File: src/rtl/rr_port_arbiter_if.sv
// Channel-side and consumer-side signal bundle of the round-robin port arbiter.
// The slave view belongs to the arbiter; the master view belongs to whoever drives it.
interface rr_port_arbiter_if #(
    parameter int PCKG_SZ = 40,
    parameter int N_PORTS = 4
);
    logic [N_PORTS-1:0][PCKG_SZ-1:0] data_in;
    logic [N_PORTS-1:0]              pndng_in;
    logic [N_PORTS-1:0]              pop_out;
    logic [PCKG_SZ-1:0]              data_out;
    logic                            pndng_out;
    logic                            pop_in;
    logic                            full;
    logic [15:0]                     drop_cnt;

    modport slave (
        input  data_in, pndng_in, pop_in,
        output pop_out, data_out, pndng_out, full, drop_cnt
    );

    modport master (
        output data_in, pndng_in, pop_in,
        input  pop_out, data_out, pndng_out, full, drop_cnt
    );
endinterface

File: src/rtl/rr_port_arbiter.sv
// Round-robin arbiter: pops one packet per grant from N_PORTS channels, keeps those
// addressed to ID in a first-word-fall-through FIFO and counts the rest as drops.
module rr_port_arbiter #(
    parameter int PCKG_SZ    = 40,
    parameter int N_PORTS    = 4,
    parameter int FIFO_DEPTH = 8,
    parameter int ID         = 0
) (
    input  logic           clk,
    input  logic           rst,
    rr_port_arbiter_if.slave bus
);
    localparam int PW = $clog2(N_PORTS);
    localparam int AW = $clog2(FIFO_DEPTH);
    localparam int CW = $clog2(FIFO_DEPTH + 1);

    localparam logic [7:0]         ID_L        = 8'(ID);
    localparam logic [PW:0]        NP_L        = (PW + 1)'(N_PORTS);
    localparam logic [PW-1:0]      LAST_PORT_L = PW'(N_PORTS - 1);
    localparam logic [AW-1:0]      LAST_SLOT_L = AW'(FIFO_DEPTH - 1);
    localparam logic [CW-1:0]      DEPTH_L     = CW'(FIFO_DEPTH);
    localparam logic [N_PORTS-1:0] ONE_L       = N_PORTS'(1);

    typedef enum logic [1:0] {
        IDLE  = 2'd0,
        GRANT = 2'd1,
        WRITE = 2'd2
    } state_t;

    state_t               state_r, next_state_s;
    logic [PW-1:0]        gnt_r, gnt_next_s;
    logic [PW-1:0]        rr_ptr_r, rr_next_s;
    logic [PW-1:0]        sel_s;
    logic                 found_s;
    logic [N_PORTS-1:0]   pop_out_r, pop_next_s;
    logic [PCKG_SZ-1:0]   hold_r;
    logic                 hold_load_s;
    logic                 id_match_s;
    logic                 push_s;
    logic                 drop_s;
    logic [15:0]          drop_cnt_r;

    logic [PCKG_SZ-1:0]   mem_r [FIFO_DEPTH];
    logic [AW-1:0]        wr_ptr_r, wr_next_s;
    logic [AW-1:0]        rd_ptr_r, rd_next_s;
    logic [CW-1:0]        count_r, count_next_s;
    logic                 pop_s;
    logic [PCKG_SZ-1:0]   data_out_r, head_next_s;
    logic                 pndng_out_r;
    logic                 full_r;

    function automatic logic [AW-1:0] slot_inc(input logic [AW-1:0] p);
        if (p == LAST_SLOT_L) begin
            return '0;
        end else begin
            return p + 1'b1;
        end
    endfunction

    assign id_match_s = (hold_r[PCKG_SZ-1 -: 8] == ID_L);

    // Cyclic search for the first pending channel starting at rr_ptr.
    always_comb begin
        logic [PW:0] idx_v;
        idx_v   = '0;
        sel_s   = '0;
        found_s = 1'b0;
        for (int i = 0; i < N_PORTS; i++) begin
            idx_v = {1'b0, rr_ptr_r} + (PW + 1)'(i);
            if (idx_v >= NP_L) begin
                idx_v = idx_v - NP_L;
            end else begin
                idx_v = idx_v;
            end
            if (!found_s && bus.pndng_in[idx_v[PW-1:0]]) begin
                found_s = 1'b1;
                sel_s   = idx_v[PW-1:0];
            end else begin
                found_s = found_s;
            end
        end
    end

    // FSM next state; pop_out is computed one cycle early so it is registered during GRANT.
    always_comb begin
        next_state_s = state_r;
        gnt_next_s   = gnt_r;
        rr_next_s    = rr_ptr_r;
        pop_next_s   = '0;
        hold_load_s  = 1'b0;
        push_s       = 1'b0;
        drop_s       = 1'b0;
        case (state_r)
            IDLE: begin
                if (found_s) begin
                    next_state_s = GRANT;
                    gnt_next_s   = sel_s;
                    pop_next_s   = ONE_L << sel_s;
                end else begin
                    next_state_s = IDLE;
                end
            end
            GRANT: begin
                next_state_s = WRITE;
                hold_load_s  = 1'b1;
                if (gnt_r == LAST_PORT_L) begin
                    rr_next_s = '0;
                end else begin
                    rr_next_s = gnt_r + 1'b1;
                end
            end
            WRITE: begin
                if (!id_match_s) begin
                    drop_s       = 1'b1;
                    next_state_s = IDLE;
                end else if (!full_r || bus.pop_in) begin
                    // A consumer pop in the same cycle frees the slot this push needs.
                    push_s       = 1'b1;
                    next_state_s = IDLE;
                end else begin
                    next_state_s = WRITE;
                end
            end
            default: begin
                next_state_s = IDLE;
            end
        endcase
    end

    // FSM, grant, round-robin pointer and holding register.
    always_ff @(posedge clk or posedge rst) begin
        if (rst) begin
            state_r   <= IDLE;
            gnt_r     <= '0;
            rr_ptr_r  <= '0;
            pop_out_r <= '0;
            hold_r    <= '0;
        end else begin
            state_r   <= next_state_s;
            gnt_r     <= gnt_next_s;
            rr_ptr_r  <= rr_next_s;
            pop_out_r <= pop_next_s;
            if (hold_load_s) begin
                hold_r <= bus.data_in[gnt_r];
            end else begin
                hold_r <= hold_r;
            end
        end
    end

    // Saturating count of packets discarded for a foreign destination ID.
    always_ff @(posedge clk or posedge rst) begin
        if (rst) begin
            drop_cnt_r <= 16'h0000;
        end else if (drop_s && (drop_cnt_r != 16'hFFFF)) begin
            drop_cnt_r <= drop_cnt_r + 16'h0001;
        end else begin
            drop_cnt_r <= drop_cnt_r;
        end
    end

    // FIFO pointer/count update and the head value visible after the edge.
    always_comb begin
        pop_s        = 1'b0;
        wr_next_s    = wr_ptr_r;
        rd_next_s    = rd_ptr_r;
        count_next_s = count_r;
        head_next_s  = data_out_r;
        if (bus.pop_in && (count_r != '0)) begin
            pop_s = 1'b1;
        end else begin
            pop_s = 1'b0;
        end
        if (push_s) begin
            wr_next_s = slot_inc(wr_ptr_r);
        end else begin
            wr_next_s = wr_ptr_r;
        end
        if (pop_s) begin
            rd_next_s = slot_inc(rd_ptr_r);
        end else begin
            rd_next_s = rd_ptr_r;
        end
        case ({push_s, pop_s})
            2'b10:   count_next_s = count_r + 1'b1;
            2'b01:   count_next_s = count_r - 1'b1;
            default: count_next_s = count_r;
        endcase
        // The slot being written becomes the head when the FIFO is otherwise drained.
        if (push_s && (wr_ptr_r == rd_next_s)) begin
            head_next_s = hold_r;
        end else begin
            head_next_s = mem_r[rd_next_s];
        end
    end

    // FIFO storage, left unreset since only slots between the pointers are ever read out.
    always_ff @(posedge clk) begin
        if (push_s) begin
            mem_r[wr_ptr_r] <= hold_r;
        end
    end

    // FIFO pointers and registered status/head outputs.
    always_ff @(posedge clk or posedge rst) begin
        if (rst) begin
            wr_ptr_r    <= '0;
            rd_ptr_r    <= '0;
            count_r     <= '0;
            data_out_r  <= '0;
            pndng_out_r <= 1'b0;
            full_r      <= 1'b0;
        end else begin
            wr_ptr_r    <= wr_next_s;
            rd_ptr_r    <= rd_next_s;
            count_r     <= count_next_s;
            data_out_r  <= head_next_s;
            pndng_out_r <= (count_next_s != '0);
            full_r      <= (count_next_s == DEPTH_L);
        end
    end

    assign bus.pop_out   = pop_out_r;
    assign bus.data_out  = data_out_r;
    assign bus.pndng_out = pndng_out_r;
    assign bus.full      = full_r;
    assign bus.drop_cnt  = drop_cnt_r;
endmodule

File: src/flat_wrapper.sv
// flat-port wrapper written by rule: the top's interface ports become plain ports
module rr_port_arbiter_flat 
#(
    parameter int PCKG_SZ    = 40,
    parameter int N_PORTS    = 4,
    parameter int FIFO_DEPTH = 8,
    parameter int ID         = 0
)
  (clk, rst, bus_data_in, bus_pndng_in, bus_pop_in, bus_pop_out, bus_data_out, bus_pndng_out, bus_full, bus_drop_cnt);
  rr_port_arbiter_if #(.PCKG_SZ(PCKG_SZ), .N_PORTS(N_PORTS)) bus_i ();
  input  logic clk;
  input  logic rst;
  input wire logic [$bits(bus_i.data_in)-1:0] bus_data_in;
  input wire logic [$bits(bus_i.pndng_in)-1:0] bus_pndng_in;
  input wire logic [$bits(bus_i.pop_in)-1:0] bus_pop_in;
  output wire logic [$bits(bus_i.pop_out)-1:0] bus_pop_out;
  output wire logic [$bits(bus_i.data_out)-1:0] bus_data_out;
  output wire logic [$bits(bus_i.pndng_out)-1:0] bus_pndng_out;
  output wire logic [$bits(bus_i.full)-1:0] bus_full;
  output wire logic [$bits(bus_i.drop_cnt)-1:0] bus_drop_cnt;
  assign bus_i.data_in = bus_data_in;
  assign bus_i.pndng_in = bus_pndng_in;
  assign bus_i.pop_in = bus_pop_in;
  assign bus_pop_out = bus_i.pop_out;
  assign bus_data_out = bus_i.data_out;
  assign bus_pndng_out = bus_i.pndng_out;
  assign bus_full = bus_i.full;
  assign bus_drop_cnt = bus_i.drop_cnt;
  rr_port_arbiter #(.PCKG_SZ(PCKG_SZ), .N_PORTS(N_PORTS), .FIFO_DEPTH(FIFO_DEPTH), .ID(ID)) u_core (.clk(clk), .rst(rst), .bus(bus_i));
endmodule
File: config.mk
export PLATFORM = asap7
export DESIGN_NAME = rr_port_arbiter_flat
export DESIGN_NICKNAME = d
export VERILOG_FILES = /design/src/rtl/rr_port_arbiter_if.sv /design/src/rtl/rr_port_arbiter.sv /design/src/flat_wrapper.sv
export SDC_FILE = /design/constraint.sdc
export NUM_CORES = 1
export LEC_CHECK = 0
export ABC_AREA = 1
export BUFFER_PORTS_ARGS = -buffer_cell BUFx2_ASAP7_75t_R
export CORE_UTILIZATION = 40
export CORNER = BC
export DETAILED_ROUTE_END_ITERATION = 10
export SYNTH_ARGS = -nofsm -noshare
export SYNTH_HDL_FRONTEND = slang
export SYNTH_SLANG_ARGS = --single-unit
File: constraint.sdc
# times in ps, capacitances in fF
create_clock -name clk -period 375 [get_ports clk]
set_clock_uncertainty 5 [all_clocks]
set_input_delay 18.75 -clock clk [delete_from_list [all_inputs] [get_ports clk]]
set_output_delay 18.75 -clock clk [all_outputs]
set_load 3 [all_outputs]
==> Implementation_results.wiki, run 1 <==
{| class="wikitable"
! Metric !! Value
|-
| Status || completed
|-
| Area of the core || between 800 and 900 um^2
|-
| Arrival @ worst endpoint || between 300 and 400 ps
|-
| Number of diodes added for antenna fixing || 0
|-
| Endpoint class of the critical path || flip-flop
|-
| Number of buffers added on ports || about 230
|-
| Post-detailed-route DRC marker count || 0
|-
| Final global-route overflow total || 0
|-
| Total wire length after detailed routing || 7.65 mm
|-
| Clock power frac || roughly 16%
|-
| Post-route worst hold slack || about 4.4 ps
|-
| Reg power frac || between 20% and 30%
|-
| Design area || approximately 380 um^2
|-
| Maximum clock path buffer count || 3
|-
| DIE HEIGHT || between 30 and 40 um
|-
| Class of the most critical hold timing path || in2reg
|-
| Sort of element at the start of the critical path || flip-flop
|-
| Global placement routability congestion || 0.557
|-
| Via-per-instance ratio || slightly above 7
|-
| Data required, critical path || 426 ps
|-
| Gate Count Post-Synth || about 2500
|-
| Commonest non-fill, non-tap cell in the layout || BUFx2_ASAP7_75t_R
|-
| X dimension of the die || 30.8 um
|-
| Post-route insts no fill || around 3200
|-
| Power per cell area || between 20000 and 25000 nW/um^2
|-
| Cell area after technology mapping || ~330 um^2
|-
| Clock latency at the later pin of the worst-skew pair || between 70 and 80 ps
|-
| Top-Level Pins || 229
|-
| Remaining number of nets flagged by the antenna check after routing || 0
|-
| Number of slew-limit violations in the final report || 0
|-
| DP Wirelength || just under 5 mm
|-
| Slew at the pin closest to its max-slew limit || roughly 230 ps
|-
| Biggest area consumer among synthesized cells || DFFHQNx1_ASAP7_75t_R
|-
| Per-cell routed wire length || roughly 2.4 um
|-
| Share of Yosys cell area claimed by the top area cell type || between 20% and 30%
|-
| Total design power || around 8700 uW
|-
| Fill count || 4121
|-
| Setup repair after global routing missed its margin || false
|-
| Global routing usage summed across all routing layers || 9.50%
|-
| Sw Pwr || approximately 3700 uW
|-
| Timing startpoint of the critical path || u_core.count_r[2]$_DFF_PP0_
|-
| Clock buffers created by TritonCTS || 24
|-
| Post-placement cell count || approximately 3000
|-
| Final #Nets || 3111
|-
| Post-place instance area || between 300 and 400 um^2
|-
| Final Hold Vio Count || 0
|-
| Fraction of layout instances using a drive strength above 1 || 27.9%
|-
| Largest net degree at the start of global routing || 84
|-
| FP Rows || around 110
|-
| CTS tree || done
|-
| Cell types occupying the most area after synthesis || DFFHQNx1_ASAP7_75t_R (28%), DFFASRHQNx1_ASAP7_75t_R (13%), AOI21x1_ASAP7_75t_R (12%), NOR2x1_ASAP7_75t_R (10%), AO21x1_ASAP7_75t_R (7.9%)
|-
| Register area || 138 um^2
|-
| Clock-pin slew on the worst setup and hold paths || between 10 and 15 ps
|-
| Initial standard-cell utilization of the core || between 40% and 50%
|-
| Via Count || around 23000
|-
| Maximum fanout count along the critical path || between 80 and 90
|-
| Aggregate negative setup slack || 0 ps
|-
| Unique masters post-synth || 28
|-
| Switching Share || a little over two fifths
|-
| Count of synthesis-stage warnings from yosys || 1
|-
| Maximum VDD drop || between 10000 and 15000 uV
|-
| Proportion of synthesized chip area in sequential cells || 41.5%
|-
| Synth Register Bits || 438
|-
| First-pass GRT wire length || between 10 and 15 mm
|-
| Type of the worst setup path || reg2reg
|-
| Min cycle time layout || between 300 and 400 ps
|-
| CTS sink cnt || between 400 and 500
|-
| H-tree depth || 1
|-
| Buffer cell driving the clock tree root || BUFx8_ASAP7_75t_R
|-
| First-pass detailed-route iteration total || 4
|-
| Area delta synth->final || 14.8%
|-
| Violation count after the first detailed-route iteration || between 300 and 400
|-
| Max frequency || between 3000 and 4000 MHz
|-
| Static leakage || approximately 0.21 uW
|-
| Mapped Avg Cell Area || between 0.1 and 0.15 um^2
|-
| Final period util || approximately 88%
|-
| Die Outline Area || approximately 950 um^2
|-
| Pint || 5040 uW
|-
| Endpoints failing setup || 0
|-
| Post-CTS setup repair buffer count || 0
|-
| Area of the multi-input gates || approximately 170 um^2
|-
| Max transition margin || ~29%
|-
| Relative contribution of combinational cells to total power || 54.9%
|-
| Worst reg2reg path startpoint || u_core.count_r[2]$_DFF_PP0_
|-
| Min-delay src || bus_data_in[85]
|-
| Commonest cells after routing, fill and taps aside || BUFx2_ASAP7_75t_R (462), NOR2x1_ASAP7_75t_R (397), AOI21x1_ASAP7_75t_R (346), DFFHQNx1_ASAP7_75t_R (320), AO21x1_ASAP7_75t_R (300)
|-
| Max-capacitance violation count || 0
|-
| Via count of the first global-routing pass || ~22000
|}
==> cells in the mapped netlist, drive strengths merged <==
cell         n
AND5         1
NOR2       401
AO21       300
OR3          1
INV        147
DFFHQN     320
BUF        202
OA21       202
AOI211       9
OAI21      191
AO31         1
NAND3       40
DFFASRHQN  118
NOR3        12
XOR2        15
AND3        36
FA           1
AOI21      346
XNOR2        2
AND4         4
TIEHI        1
NAND2      111
AND2        18
==> routing by layer <==
metal	wire length (um)	up-vias	track usage [%]
M1	-	9070	-
M2	3230	13110	23.5
M3	3650	1125	19.1
M4	649	115	2.43
M5	119	0	1.17
M6	0	0	0
M7	0	-	0
==> power groups by stage <==
stage | combinational (uW) | clock (uW) | sequential [uW]
after floorplan | 3850 | 0 | 2550
after global placement | 4400 | 0 | 2620
after detailed placement | 4430 | 0 | 2620
after CTS | 4760 | 1380 | 2560
after global routing | 4990 | 1430 | 2580
final | 4780 | 1360 | 2560
==> cell type report <==
class	count	share of cell area [%]
repair buffers	523	10.6
flip-flops and latches	438	36.2
inverters	147	1.71
clock buffers	35	2.43
tie cells	118	1.35
multi-input cells	1691	45.4
clock inverters	9	0.283
well taps	266	2.03
==> worst paths after layout <==
path	endpoint	slack, ps	depth (start not counted)
worst max-delay path	u_core.bus.data_out[13]$_DFF_PP0_	45	9
worst min-delay path	u_core.hold_r[5]$_DFFE_PP0P_	4	6
max in group asynchronous	u_core.bus.drop_cnt[0]$_DFFE_PP0P_	302	7
worst min register to register	u_core.mem_r[1][39]$_DFFE_PP_	34	1
min in group asynchronous	u_core.hold_r[34]$_DFFE_PP0P_	11	7
worst max register to register	u_core.bus.data_out[13]$_DFF_PP0_	45	9
==> logic make-up (layout without fill, tap and decap cells) <==
logic type,count (synthesis),count (layout),share of synthesized area (%)
DFF,438,438,41.5
AOI/OAI and AO/OA,1049,1049,33.5
buffers and inverters,349,714,6.55
and+or+nand+nor,624,624,17.6
adders and majority gates,1,1,0.0614
other,1,118,0.0131
xor gates and xnor gates,17,17,0.820
==> worst max-delay path: stages, from the launching register on <==
cell	delay, ps
DFFASRHQNx1_ASAP7_75t_R	55
NAND2x1_ASAP7_75t_R	14
OAI21x1_ASAP7_75t_R	41
NAND2x2_ASAP7_75t_R	25
BUFx6f_ASAP7_75t_R	45
AOI21x1_ASAP7_75t_R	24
OAI21x1_ASAP7_75t_R	11
AOI21x1_ASAP7_75t_R	12
NOR2x1_ASAP7_75t_R	14
OAI21x1_ASAP7_75t_R	10
==> flip-flops by register name (all words and copies together), names as in the netlist <==
name and count:
u_core.bus.pop_out 4, u_core.mem_r 320, u_core.bus.pndng_out 1, u_core.bus.full 1, u_core.hold_r 40, u_core.wr_ptr_r 3
u_core.bus.drop_cnt 16, u_core.rd_ptr_r 3, u_core.rr_ptr_r 2, u_core.count_r 4, u_core.bus.data_out 40, u_core.state_r 2
u_core.gnt_r 2
==> through the flow <==
step                util, %  setup WS [ps]
floorplan                 -            100
global placement       43.0           64.9
detailed placement     43.0           58.0
CTS                    46.3           52.0
global route           46.3           40.4
finish                 46.3           45.5
==> timing repair <==
action,in CTS,in global routing
endpoints found under the hold margin,89,5
hold buffers,229,4
endpoints found under the setup margin,0,0
resized for setup,0,0
Power figures use the tool's default switching activity.
==> inputs of run 2 (changes only) <==
--- a/config.mk
+++ b/config.mk
@@ -5,7 +5,6 @@
 export SDC_FILE = /design/constraint.sdc
 export NUM_CORES = 1
 export LEC_CHECK = 0
-export ABC_AREA = 1
 export BUFFER_PORTS_ARGS = -buffer_cell BUFx2_ASAP7_75t_R
 export CORE_UTILIZATION = 40
 export CORNER = BC
==> run 2 against run 1 <==
Sequential power increased by 9.0%. Final area decreased by 4.5%. Die area decreased by 6.5%. Largest power group unchanged. Hold slack improved by 1.9 ps. Register-to-register slack got worse by 4 ps. First-iteration DRC count increased by 68%. Utilization increased by 1.3 points. Count of clock-buffer cells in the layout unchanged. Sequential share of layout area increased by 1.7 points. Area after synthesis decreased by 6.9%.
==> Implementation_results.wiki, run 2 <==
{| class="wikitable"
! Metric !! Value
|-
| Status || completed
|-
| Area delta synth->final || 17.7%
|-
| Total wire length after detailed routing || 7.64 mm (-0.10%)
|-
| CTS tree || done
|-
| Commonest non-fill, non-tap cell in the layout || BUFx2_ASAP7_75t_R
|-
| Maximum clock path buffer count || 3 (unchanged)
|-
| Power per cell area || 20100 nW/um^2 (-12%)
|-
| Clock power frac || 19.1% (+3.4 points)
|-
| Final #Nets || 2937 (-5.6%)
|-
| Setup repair after global routing missed its margin || false
|-
| Number of flip-flops under the largest register name || 320 (unchanged)
|-
| Min cycle time layout || 334 ps (+4.09 ps)
|-
| Design area || 364 um^2 (-4.5%)
|-
| Violation count after the first detailed-route iteration || 595 (+68%)
|-
| Initial standard-cell utilization of the core || 40.5% (+0.11 points)
|-
| Fraction of layout instances using a drive strength above 1 || 43.0% (+15 points)
|-
| Final Hold Vio Count || 0 (unchanged)
|-
| Relative contribution of combinational cells to total power || 42.9% (-12 points)
|-
| Type of the worst setup path || reg2reg
|-
| Proportion of synthesized chip area in sequential cells || 44.6% (+3.1 points)
|-
| Class of the most critical hold timing path || in2async
|-
| Most flops, register || u_core.mem_r
|-
| Largest net degree at the start of global routing || 105 (+25%)
|-
| Worst setup margin || 41.4 ps (-4.09 ps)
|-
| Mapped Avg Cell Area || 0.140 um^2 (+4.6%)
|-
| Reg power frac || 38.0% (+8.6 points)
|-
| Buffer cell driving the clock tree root || BUFx8_ASAP7_75t_R
|-
| FP Rows || 102 (-3.8%)
|-
| Aggregate negative setup slack || 0 ps (unchanged)
|-
| Cell types occupying the most area after synthesis || DFFHQNx1_ASAP7_75t_R (30%), DFFASRHQNx1_ASAP7_75t_R (14%), AOI21x1_ASAP7_75t_R (11%), AND2x2_ASAP7_75t_R (10%), AND3x1_ASAP7_75t_R (4.8%)
|-
| Data required, critical path || 427 ps (about the same)
|-
| Post-detailed-route DRC marker count || 0 (unchanged)
|-
| Remaining number of nets flagged by the antenna check after routing || 0 (unchanged)
|-
| Worst slack after detailed placement || 87.8 ps (+29.7 ps)
|-
| H-tree depth || 1 (unchanged)
|-
| X dimension of the die || 29.8 um (-3.3%)
|-
| Share of Yosys cell area claimed by the top area cell type || 30.1% (+2.1 points)
|-
| Ys flop type || DFFHQNx1_ASAP7_75t_R
|-
| Max transition margin || 44.3% (+15 points)
|-
| Count of synthesis-stage warnings from yosys || 1 (unchanged)
|-
| Top cell types by occurrence after synthesis || AND2x2_ASAP7_75t_R (362), DFFHQNx1_ASAP7_75t_R (320), AOI21x1_ASAP7_75t_R (297), AND3x1_ASAP7_75t_R (169), INVx1_ASAP7_75t_R (166)
|-
| CTS sink cnt || 438 (unchanged)
|-
| Unique masters post-synth || 39 (+39%)
|-
| Global routing usage summed across all routing layers || 10.2% (+0.66 points)
|-
| Fill count || 3678 (-11%)
|-
| Slowest CP cell || INVx1_ASAP7_75t_R
|-
| Async SR Flop Fraction || 26.9% (unchanged)
|-
| Maximum fanout count along the critical path || 42 (-49%)
|-
| Most frequent cell on the critical path || BUFx2_ASAP7_75t_R
|-
| Dominant cell by count in the synthesized netlist || AND2x2_ASAP7_75t_R
|-
| Number of slew-limit violations in the final report || 0 (unchanged)
|-
| Via count of the first global-routing pass || 21171 (-3.2%)
|-
| Clock buffers created by TritonCTS || 24 (unchanged)
|-
| Commonest cells after routing, fill and taps aside || BUFx2_ASAP7_75t_R (570), AND2x2_ASAP7_75t_R (362), DFFHQNx1_ASAP7_75t_R (320), AOI21x1_ASAP7_75t_R (297), AND3x1_ASAP7_75t_R (169)
|-
| Die Outline Area || 889 um^2 (-6.5%)
|-
| Top-Level Pins || 229 (unchanged)
|-
| Global placement routability congestion || 0.566 (+1.5%)
|-
| Area of the core || 764 um^2 (-7.2%)
|-
| Endpoint class of the critical path || flip-flop
|-
| Critical-path cell list || BUFx3 > INVx1 > OA211x2 > BUFx2 > OR3x1 > BUFx2 > OAI21x1 > BUFx2
|-
| Pint || 4570 uW (-9.3%)
|-
| Arrival @ worst endpoint || 385 ps (+5 ps)
|-
| Number of diodes added for antenna fixing || 0 (unchanged)
|-
| Biggest area consumer among synthesized cells || DFFHQNx1_ASAP7_75t_R
|-
| DIE HEIGHT || 29.8 um (-3.3%)
|-
| Max stage delay on crit path || 82 ps (+27 ps)
|-
| Number of buffers added on ports || 228 (unchanged)
|-
| Switching Share || 37.7% (-4.3 points)
|-
| Synth Register Bits || 438 (unchanged)
|-
| Clock-pin slew on the worst setup and hold paths || 18 ps (+3 ps)
|-
| Sw Pwr || 2770 uW (-24%)
|-
| Via-per-instance ratio || 7.38 (+1.6%)
|-
| Final global-route overflow total || 0 (unchanged)
|-
| DP Wirelength || 4.79 mm (-2.4%)
|-
| Clock latency at the later pin of the worst-skew pair || 74 ps (-2 ps)
|-
| Maximum VDD drop || 7690 uV (-29%)
|-
| Per-cell routed wire length || 2.51 um (+5.9%)
|-
| Slew at the pin closest to its max-slew limit || 178 ps (-49.6 ps)
|-
| Static leakage || 0.223 uW (+6.0%)
|-
| Post-place instance area || 329 um^2 (-7.2%)
|-
| Final period util || 89.0% (+1.1 points)
|-
| Gate Count Post-Synth || 2206 (-11%)
|-
| First-pass detailed-route iteration total || 6 (+2)
|-
| Max-capacitance violation count || 0 (unchanged)
|-
| Cell area after technology mapping || 310 um^2 (-6.9%)
|-
| Number of gates given a new drive strength after cts || 0 (unchanged)
|-
| Endpoints failing setup || 0 (unchanged)
|-
| First-pass GRT wire length || 11.6 mm (-1.6%)
|-
| Sort of element at the start of the critical path || flip-flop
|-
| Via Count || 22446 (-4.2%)
|-
| Max frequency || 3000 MHz (-1.2%)
|}
## run 2: cell types whose count changed in the layout (fill, tap and decap cells not counted), moves of 138 or more
cell                 previous run  this run
OA21x2_ASAP7_75t_R            202         4
NOR2x1_ASAP7_75t_R            397        70
AND2x2_ASAP7_75t_R             18       362
AND3x1_ASAP7_75t_R             31       169
AO21x1_ASAP7_75t_R            300        14
OAI21x1_ASAP7_75t_R           191        50
## run 2: kinds of logic (layout without fill, tap and decap cells)
logic type / Yosys count / in the layout / share of synthesized area (%)
other cells: 1 / 118 / 0.0141
flops: 438 / 438 / 44.6
fa+ha+maj: 1 / 1 / 0.0659
simple gates: 779 / 779 / 22.3
buf+inv: 369 / 833 / 7.52
compound gates: 595 / 595 / 24.3
xor+xnor: 23 / 23 / 1.20
## run 2: final cells by class
cell class / instances / area (um^2) / area share, %
tie: 118 / 5.16 / 1.42
clock inverter: 9 / 0.977 / 0.268
sequential: 438 / 138 / 37.9
tap: 256 / 7.46 / 2.05
multi-input combinational: 1398 / 148 / 40.7
timing repair buffer: 621 / 47.4 / 13.0
inverter: 168 / 7.42 / 2.04
clock buffer: 35 / 9.78 / 2.68
## run 2: worst max-delay path, delay by kind of cell, from the launching register on
kind | cells | cell delay [ps]
AND/OR/NAND/NOR | 1 | 22
AO/OA/AOI/OAI | 2 | 70
flip-flops | 1 | 40
buffers and inverters | 5 | 161
## run 2: path summary, 6_finish.rpt
path,start,end,slack (ps),cells after the start
min,rst,u_core.hold_r[18]$_DFFE_PP0P_,6,7
max reg2reg,u_core.gnt_r[1]$_DFFE_PP0P_,u_core.hold_r[21]$_DFFE_PP0P_,41,8
max,u_core.gnt_r[1]$_DFFE_PP0P_,u_core.hold_r[21]$_DFFE_PP0P_,41,8
min in group clk,bus_data_in[114],u_core.hold_r[34]$_DFFE_PP0P_,7,7
min reg2reg,u_core.mem_r[7][32]$_DFFE_PP_,u_core.mem_r[7][32]$_DFFE_PP_,32,1
max in group asynchronous,rst,u_core.hold_r[21]$_DFFE_PP0P_,259,8
## run 2: timing repair
item,CTS,global route
setup buffers,0,0
endpoints found under the hold margin,104,0
hold buffers,341,0
## run 2: per-layer routing
metal	GRT usage [%]	vias to the layer above	wire length, um
M2	24.3	12607	3080
M3	21.0	1258	3720
M1	-	8460	-
M5	1.11	2	103
M7	0	-	0
M6	0	0	1
M4	2.94	119	737
## run 2: power by group through the flow
stage               Sequential [uW]  Clock [uW]  Combinational (uW)
CTS                            2790        1410                3130
floorplan                      2450           0                2750
finish                         2790        1400                3150
global placement               2840           0                2680
detailed placement             2850           0                2700
global route                   2820        1460                3290
## run 2: per-stage QoR
step,instances,hold slack (ps),utilization (%),power [uW]
2_1_floorplan,2323,30.2,-,5200
3_3_place_gp,2658,31.2,43.0,5520
3_5_place_dp,2658,31.1,43.0,5550
4_1_cts,3043,0.545,47.7,7340
5_1_grt,3043,2.60,47.7,7570
6_report,3043,6.26,47.7,7340
==> inputs of run 3 (changes only) <==
--- a/config.mk
+++ b/config.mk
@@ -9,6 +9,7 @@
 export CORE_UTILIZATION = 40
 export CORNER = BC
 export DETAILED_ROUTE_END_ITERATION = 10
+export PLACE_DENSITY = 0.68
 export SYNTH_ARGS = -nofsm -noshare
 export SYNTH_HDL_FRONTEND = slang
 export SYNTH_SLANG_ARGS = --single-unit
==> run 3 against run 2 <==
The flow now finishes with violations (negative hold slack). Routed wire length shrank 1.3%. Via count grew 1.8%. Hold slack lost 7.4 ps. Critical endpoint is now u_core.hold_r[12]$_DFFE_PP0P_. Largest cell class unchanged.
==> Implementation_results.wiki, run 3 (same netlist as run 2, synthesis figures left out) <==
{| class="wikitable"
! Metric !! Value
|-
| DIE HEIGHT || 29.8 um (unchanged)
|-
| Global routing usage summed across all routing layers || 9.94% (-0.23 points)
|-
| Per-cell routed wire length || 2.50 um (-0.47%)
|-
| Sort of element at the start of the critical path || flip-flop
|-
| Aggregate negative setup slack || 0 ps (unchanged)
|-
| Slew at the pin closest to its max-slew limit || 216 ps (+37.8 ps)
|-
| Via-per-instance ratio || 7.57 (+2.6%)
|-
| Number of diodes added for antenna fixing || 0 (unchanged)
|-
| Largest net degree at the start of global routing || 105 (unchanged)
|-
| Violation count after the first detailed-route iteration || 525 (-12%)
|-
| Endpoint class of the critical path || flip-flop
|-
| Commonest non-fill, non-tap cell in the layout || BUFx2_ASAP7_75t_R
|-
| CTS sink cnt || 438 (unchanged)
|-
| Arrival @ worst endpoint || 380 ps (-5 ps)
|-
| Failing checks || negative hold slack
|-
| Class of the most critical hold timing path || in2async
|-
| Via count of the first global-routing pass || 20988 (-0.86%)
|-
| Most flops, register || u_core.mem_r
|-
| Total wire length after detailed routing || 7.54 mm (-1.3%)
|-
| Final Hold Vio Count || 2 (+2)
|-
| Clock buffers created by TritonCTS || 23 (-4.2%)
|-
| Top-Level Pins || 229 (unchanged)
|-
| Post-route worst hold slack || -1.11 ps (-7.37 ps)
|-
| Status || finished, violations left
|-
| Data required, critical path || 426 ps (about the same)
|-
| Max frequency || 3040 MHz (+1.4%)
|-
| Area delta synth->final || 16.9%
|-
| Worst r2r path cells || 8 (unchanged)
|-
| Maximum clock path buffer count || 3 (unchanged)
|-
| Worst reg2reg path startpoint || u_core.gnt_r[1]$_DFFE_PP0P_
|-
| Initial standard-cell utilization of the core || 40.5% (unchanged)
|-
| Number of gates given a new drive strength after cts || 0 (unchanged)
|-
| Reg power frac || 38.5% (+0.5 points)
|-
| Via Count || 22839 (+1.8%)
|-
| Fraction of layout instances using a drive strength above 1 || 42.5% (-0.52 points)
|-
| Post-placement cell count || 2657 (-0.038%)
|-
| First-pass GRT wire length || 11.5 mm (-1.0%)
|-
| CTS tree || done
|-
| Power per cell area || 20100 nW/um^2 (-0.33%)
|-
| Post-detailed-route DRC marker count || 0 (unchanged)
|-
| Final period util || 87.7% (-1.2 points)
|-
| H-tree depth || 1 (unchanged)
|-
| FP Rows || 102 (unchanged)
|-
| Commonest cells after routing, fill and taps aside || BUFx2_ASAP7_75t_R (553), AND2x2_ASAP7_75t_R (362), DFFHQNx1_ASAP7_75t_R (320), AOI21x1_ASAP7_75t_R (297), AND3x1_ASAP7_75t_R (169)
|-
| Max stage delay on crit path || 76 ps (-6 ps)
|-
| Final #Nets || 2914 (-0.78%)
|-
| Clock-pin slew on the worst setup and hold paths || 21 ps (+3 ps)
|-
| Relative contribution of combinational cells to total power || 43.6% (+0.7 points)
|-
| Critical-path cell list || BUFx3 > INVx1 > OA211x2 > BUFx2 > OR3x1 > BUFx2 > OAI21x1 > BUFx2
|-
| Setup repair after global routing missed its margin || false
|-
| X dimension of the die || 29.8 um (unchanged)
|-
| Remaining number of nets flagged by the antenna check after routing || 0 (unchanged)
|-
| Die Outline Area || 889 um^2 (unchanged)
|-
| Reg-to-Reg End || u_core.hold_r[12]$_DFFE_PP0P_
|-
| Timing startpoint of the critical path || u_core.gnt_r[1]$_DFFE_PP0P_
|-
| Global placement routability congestion || 0.560 (-1.1%)
|-
| Max transition margin || 32.5% (-12 points)
|-
| Most frequent cell on the critical path || BUFx2_ASAP7_75t_R
|-
| Endpoints failing setup || 0 (unchanged)
|-
| Sw Pwr || 2770 uW (about the same)
|-
| DP Wirelength || 4.68 mm (-2.2%)
|-
| Switching Share || 38.1% (+0.38 points)
|-
| Reg2reg setup slack || 46 ps (+5 ps)
|-
| Final global-route overflow total || 0 (unchanged)
|-
| End of the critical path || u_core.hold_r[12]$_DFFE_PP0P_
|-
| Clock power frac || 17.9% (-1.2 points)
|-
| Maximum VDD drop || 7840 uV (+1.9%)
|-
| Type of the worst setup path || reg2reg
|-
| Pint || 4500 uW (-1.6%)
|-
| Min cycle time layout || 329 ps (-4.58 ps)
|-
| Post-CTS setup repair buffer count || 0 (unchanged)
|-
| Max-capacitance violation count || 0 (unchanged)
|-
| Number of buffers added on ports || 228 (unchanged)
|-
| Buffer cell driving the clock tree root || BUFx8_ASAP7_75t_R
|-
| Post-route insts no fill || 3018 (-0.82%)
|-
| Static leakage || 0.222 uW (-0.78%)
|-
| Maximum fanout count along the critical path || 42 (unchanged)
|-
| Clock latency at the later pin of the worst-skew pair || 74 ps (about the same)
|-
| Slowest CP cell || INVx1_ASAP7_75t_R
|-
| Area of the core || 764 um^2 (unchanged)
|-
| First-pass detailed-route iteration total || 4 (-2)
|-
| Number of flip-flops under the largest register name || 320 (unchanged)
|-
| Number of slew-limit violations in the final report || 0 (unchanged)
|}
[run 3: cell type report]
class	instances	area [um^2]
fill	3487	402
multi-input combinational	1398	148
sequential	438	138
timing repair buffer	599	46.1
clock buffer	35	8.94
tap	256	7.46
inverter	168	7.42
tie	118	5.16
clock inverter	6	0.525
[run 3: per-stage QoR]
step	util, %	worst slack, ps	hold slack [ps]	instance area (um^2)	total power [uW]
final	47.3	46.0	-1.11	362	7260
after floorplan	-	127	30.2	315	5200
after detailed placement	43.1	90.0	31.1	329	5570
after global placement	43.1	95.5	31.2	329	5540
after global routing	47.3	37.7	0.0240	362	7460
after CTS	47.3	54.4	0.0131	361	7240
[run 3: repair_timing]
action	4_1_cts	5_1_grt
hold buffers	313	7
hold endpoints to repair	100	4
endpoints found under the setup margin	0	0
[run 3: worst min path at each step]
| stage | depth (start not counted) | to |
|---|---|---|
| final | 6 | u_core.wr_ptr_r[1]$_DFFE_PP0P_ |
| after detailed placement | 1 | u_core.mem_r[5][38]$_DFFE_PP_ |
| after floorplan | 1 | u_core.mem_r[7][32]$_DFFE_PP_ |
| after global placement | 1 | u_core.mem_r[5][37]$_DFFE_PP_ |
| after CTS | 7 | u_core.hold_r[13]$_DFFE_PP0P_ |
| after global routing | 7 | u_core.hold_r[9]$_DFFE_PP0P_ |
[run 3: power by group through the flow]
| stage | sequential [uW] | clock [uW] | combinational [uW] |
|---|---|---|---|
| floorplan | 2450 | 0 | 2750 |
| global placement | 2850 | 0 | 2690 |
| detailed placement | 2850 | 0 | 2720 |
| CTS | 2790 | 1310 | 3140 |
| global route | 2820 | 1350 | 3290 |
| finish | 2800 | 1300 | 3170 |
[run 3: layer usage]
layer  routed length (um)  track usage [%]  vias to the layer above  share of wire, %
M7                      0                0                        -                 0
M6                      0                0                        0                 0
M5                    122             1.26                        2               1.6
M4                    864             2.44                      130                11
M3                   3690             20.5                     1600                49
M2                   2860             24.1                    12693                38
M1                      -                -                     8414                 -
[run 3: critical path, delay by kind of cell (launching register included)]
family          cells  cell delay [ps]
simple gates        1               20
compound gates      2               73
buf+inv             5              155
flops               1               40
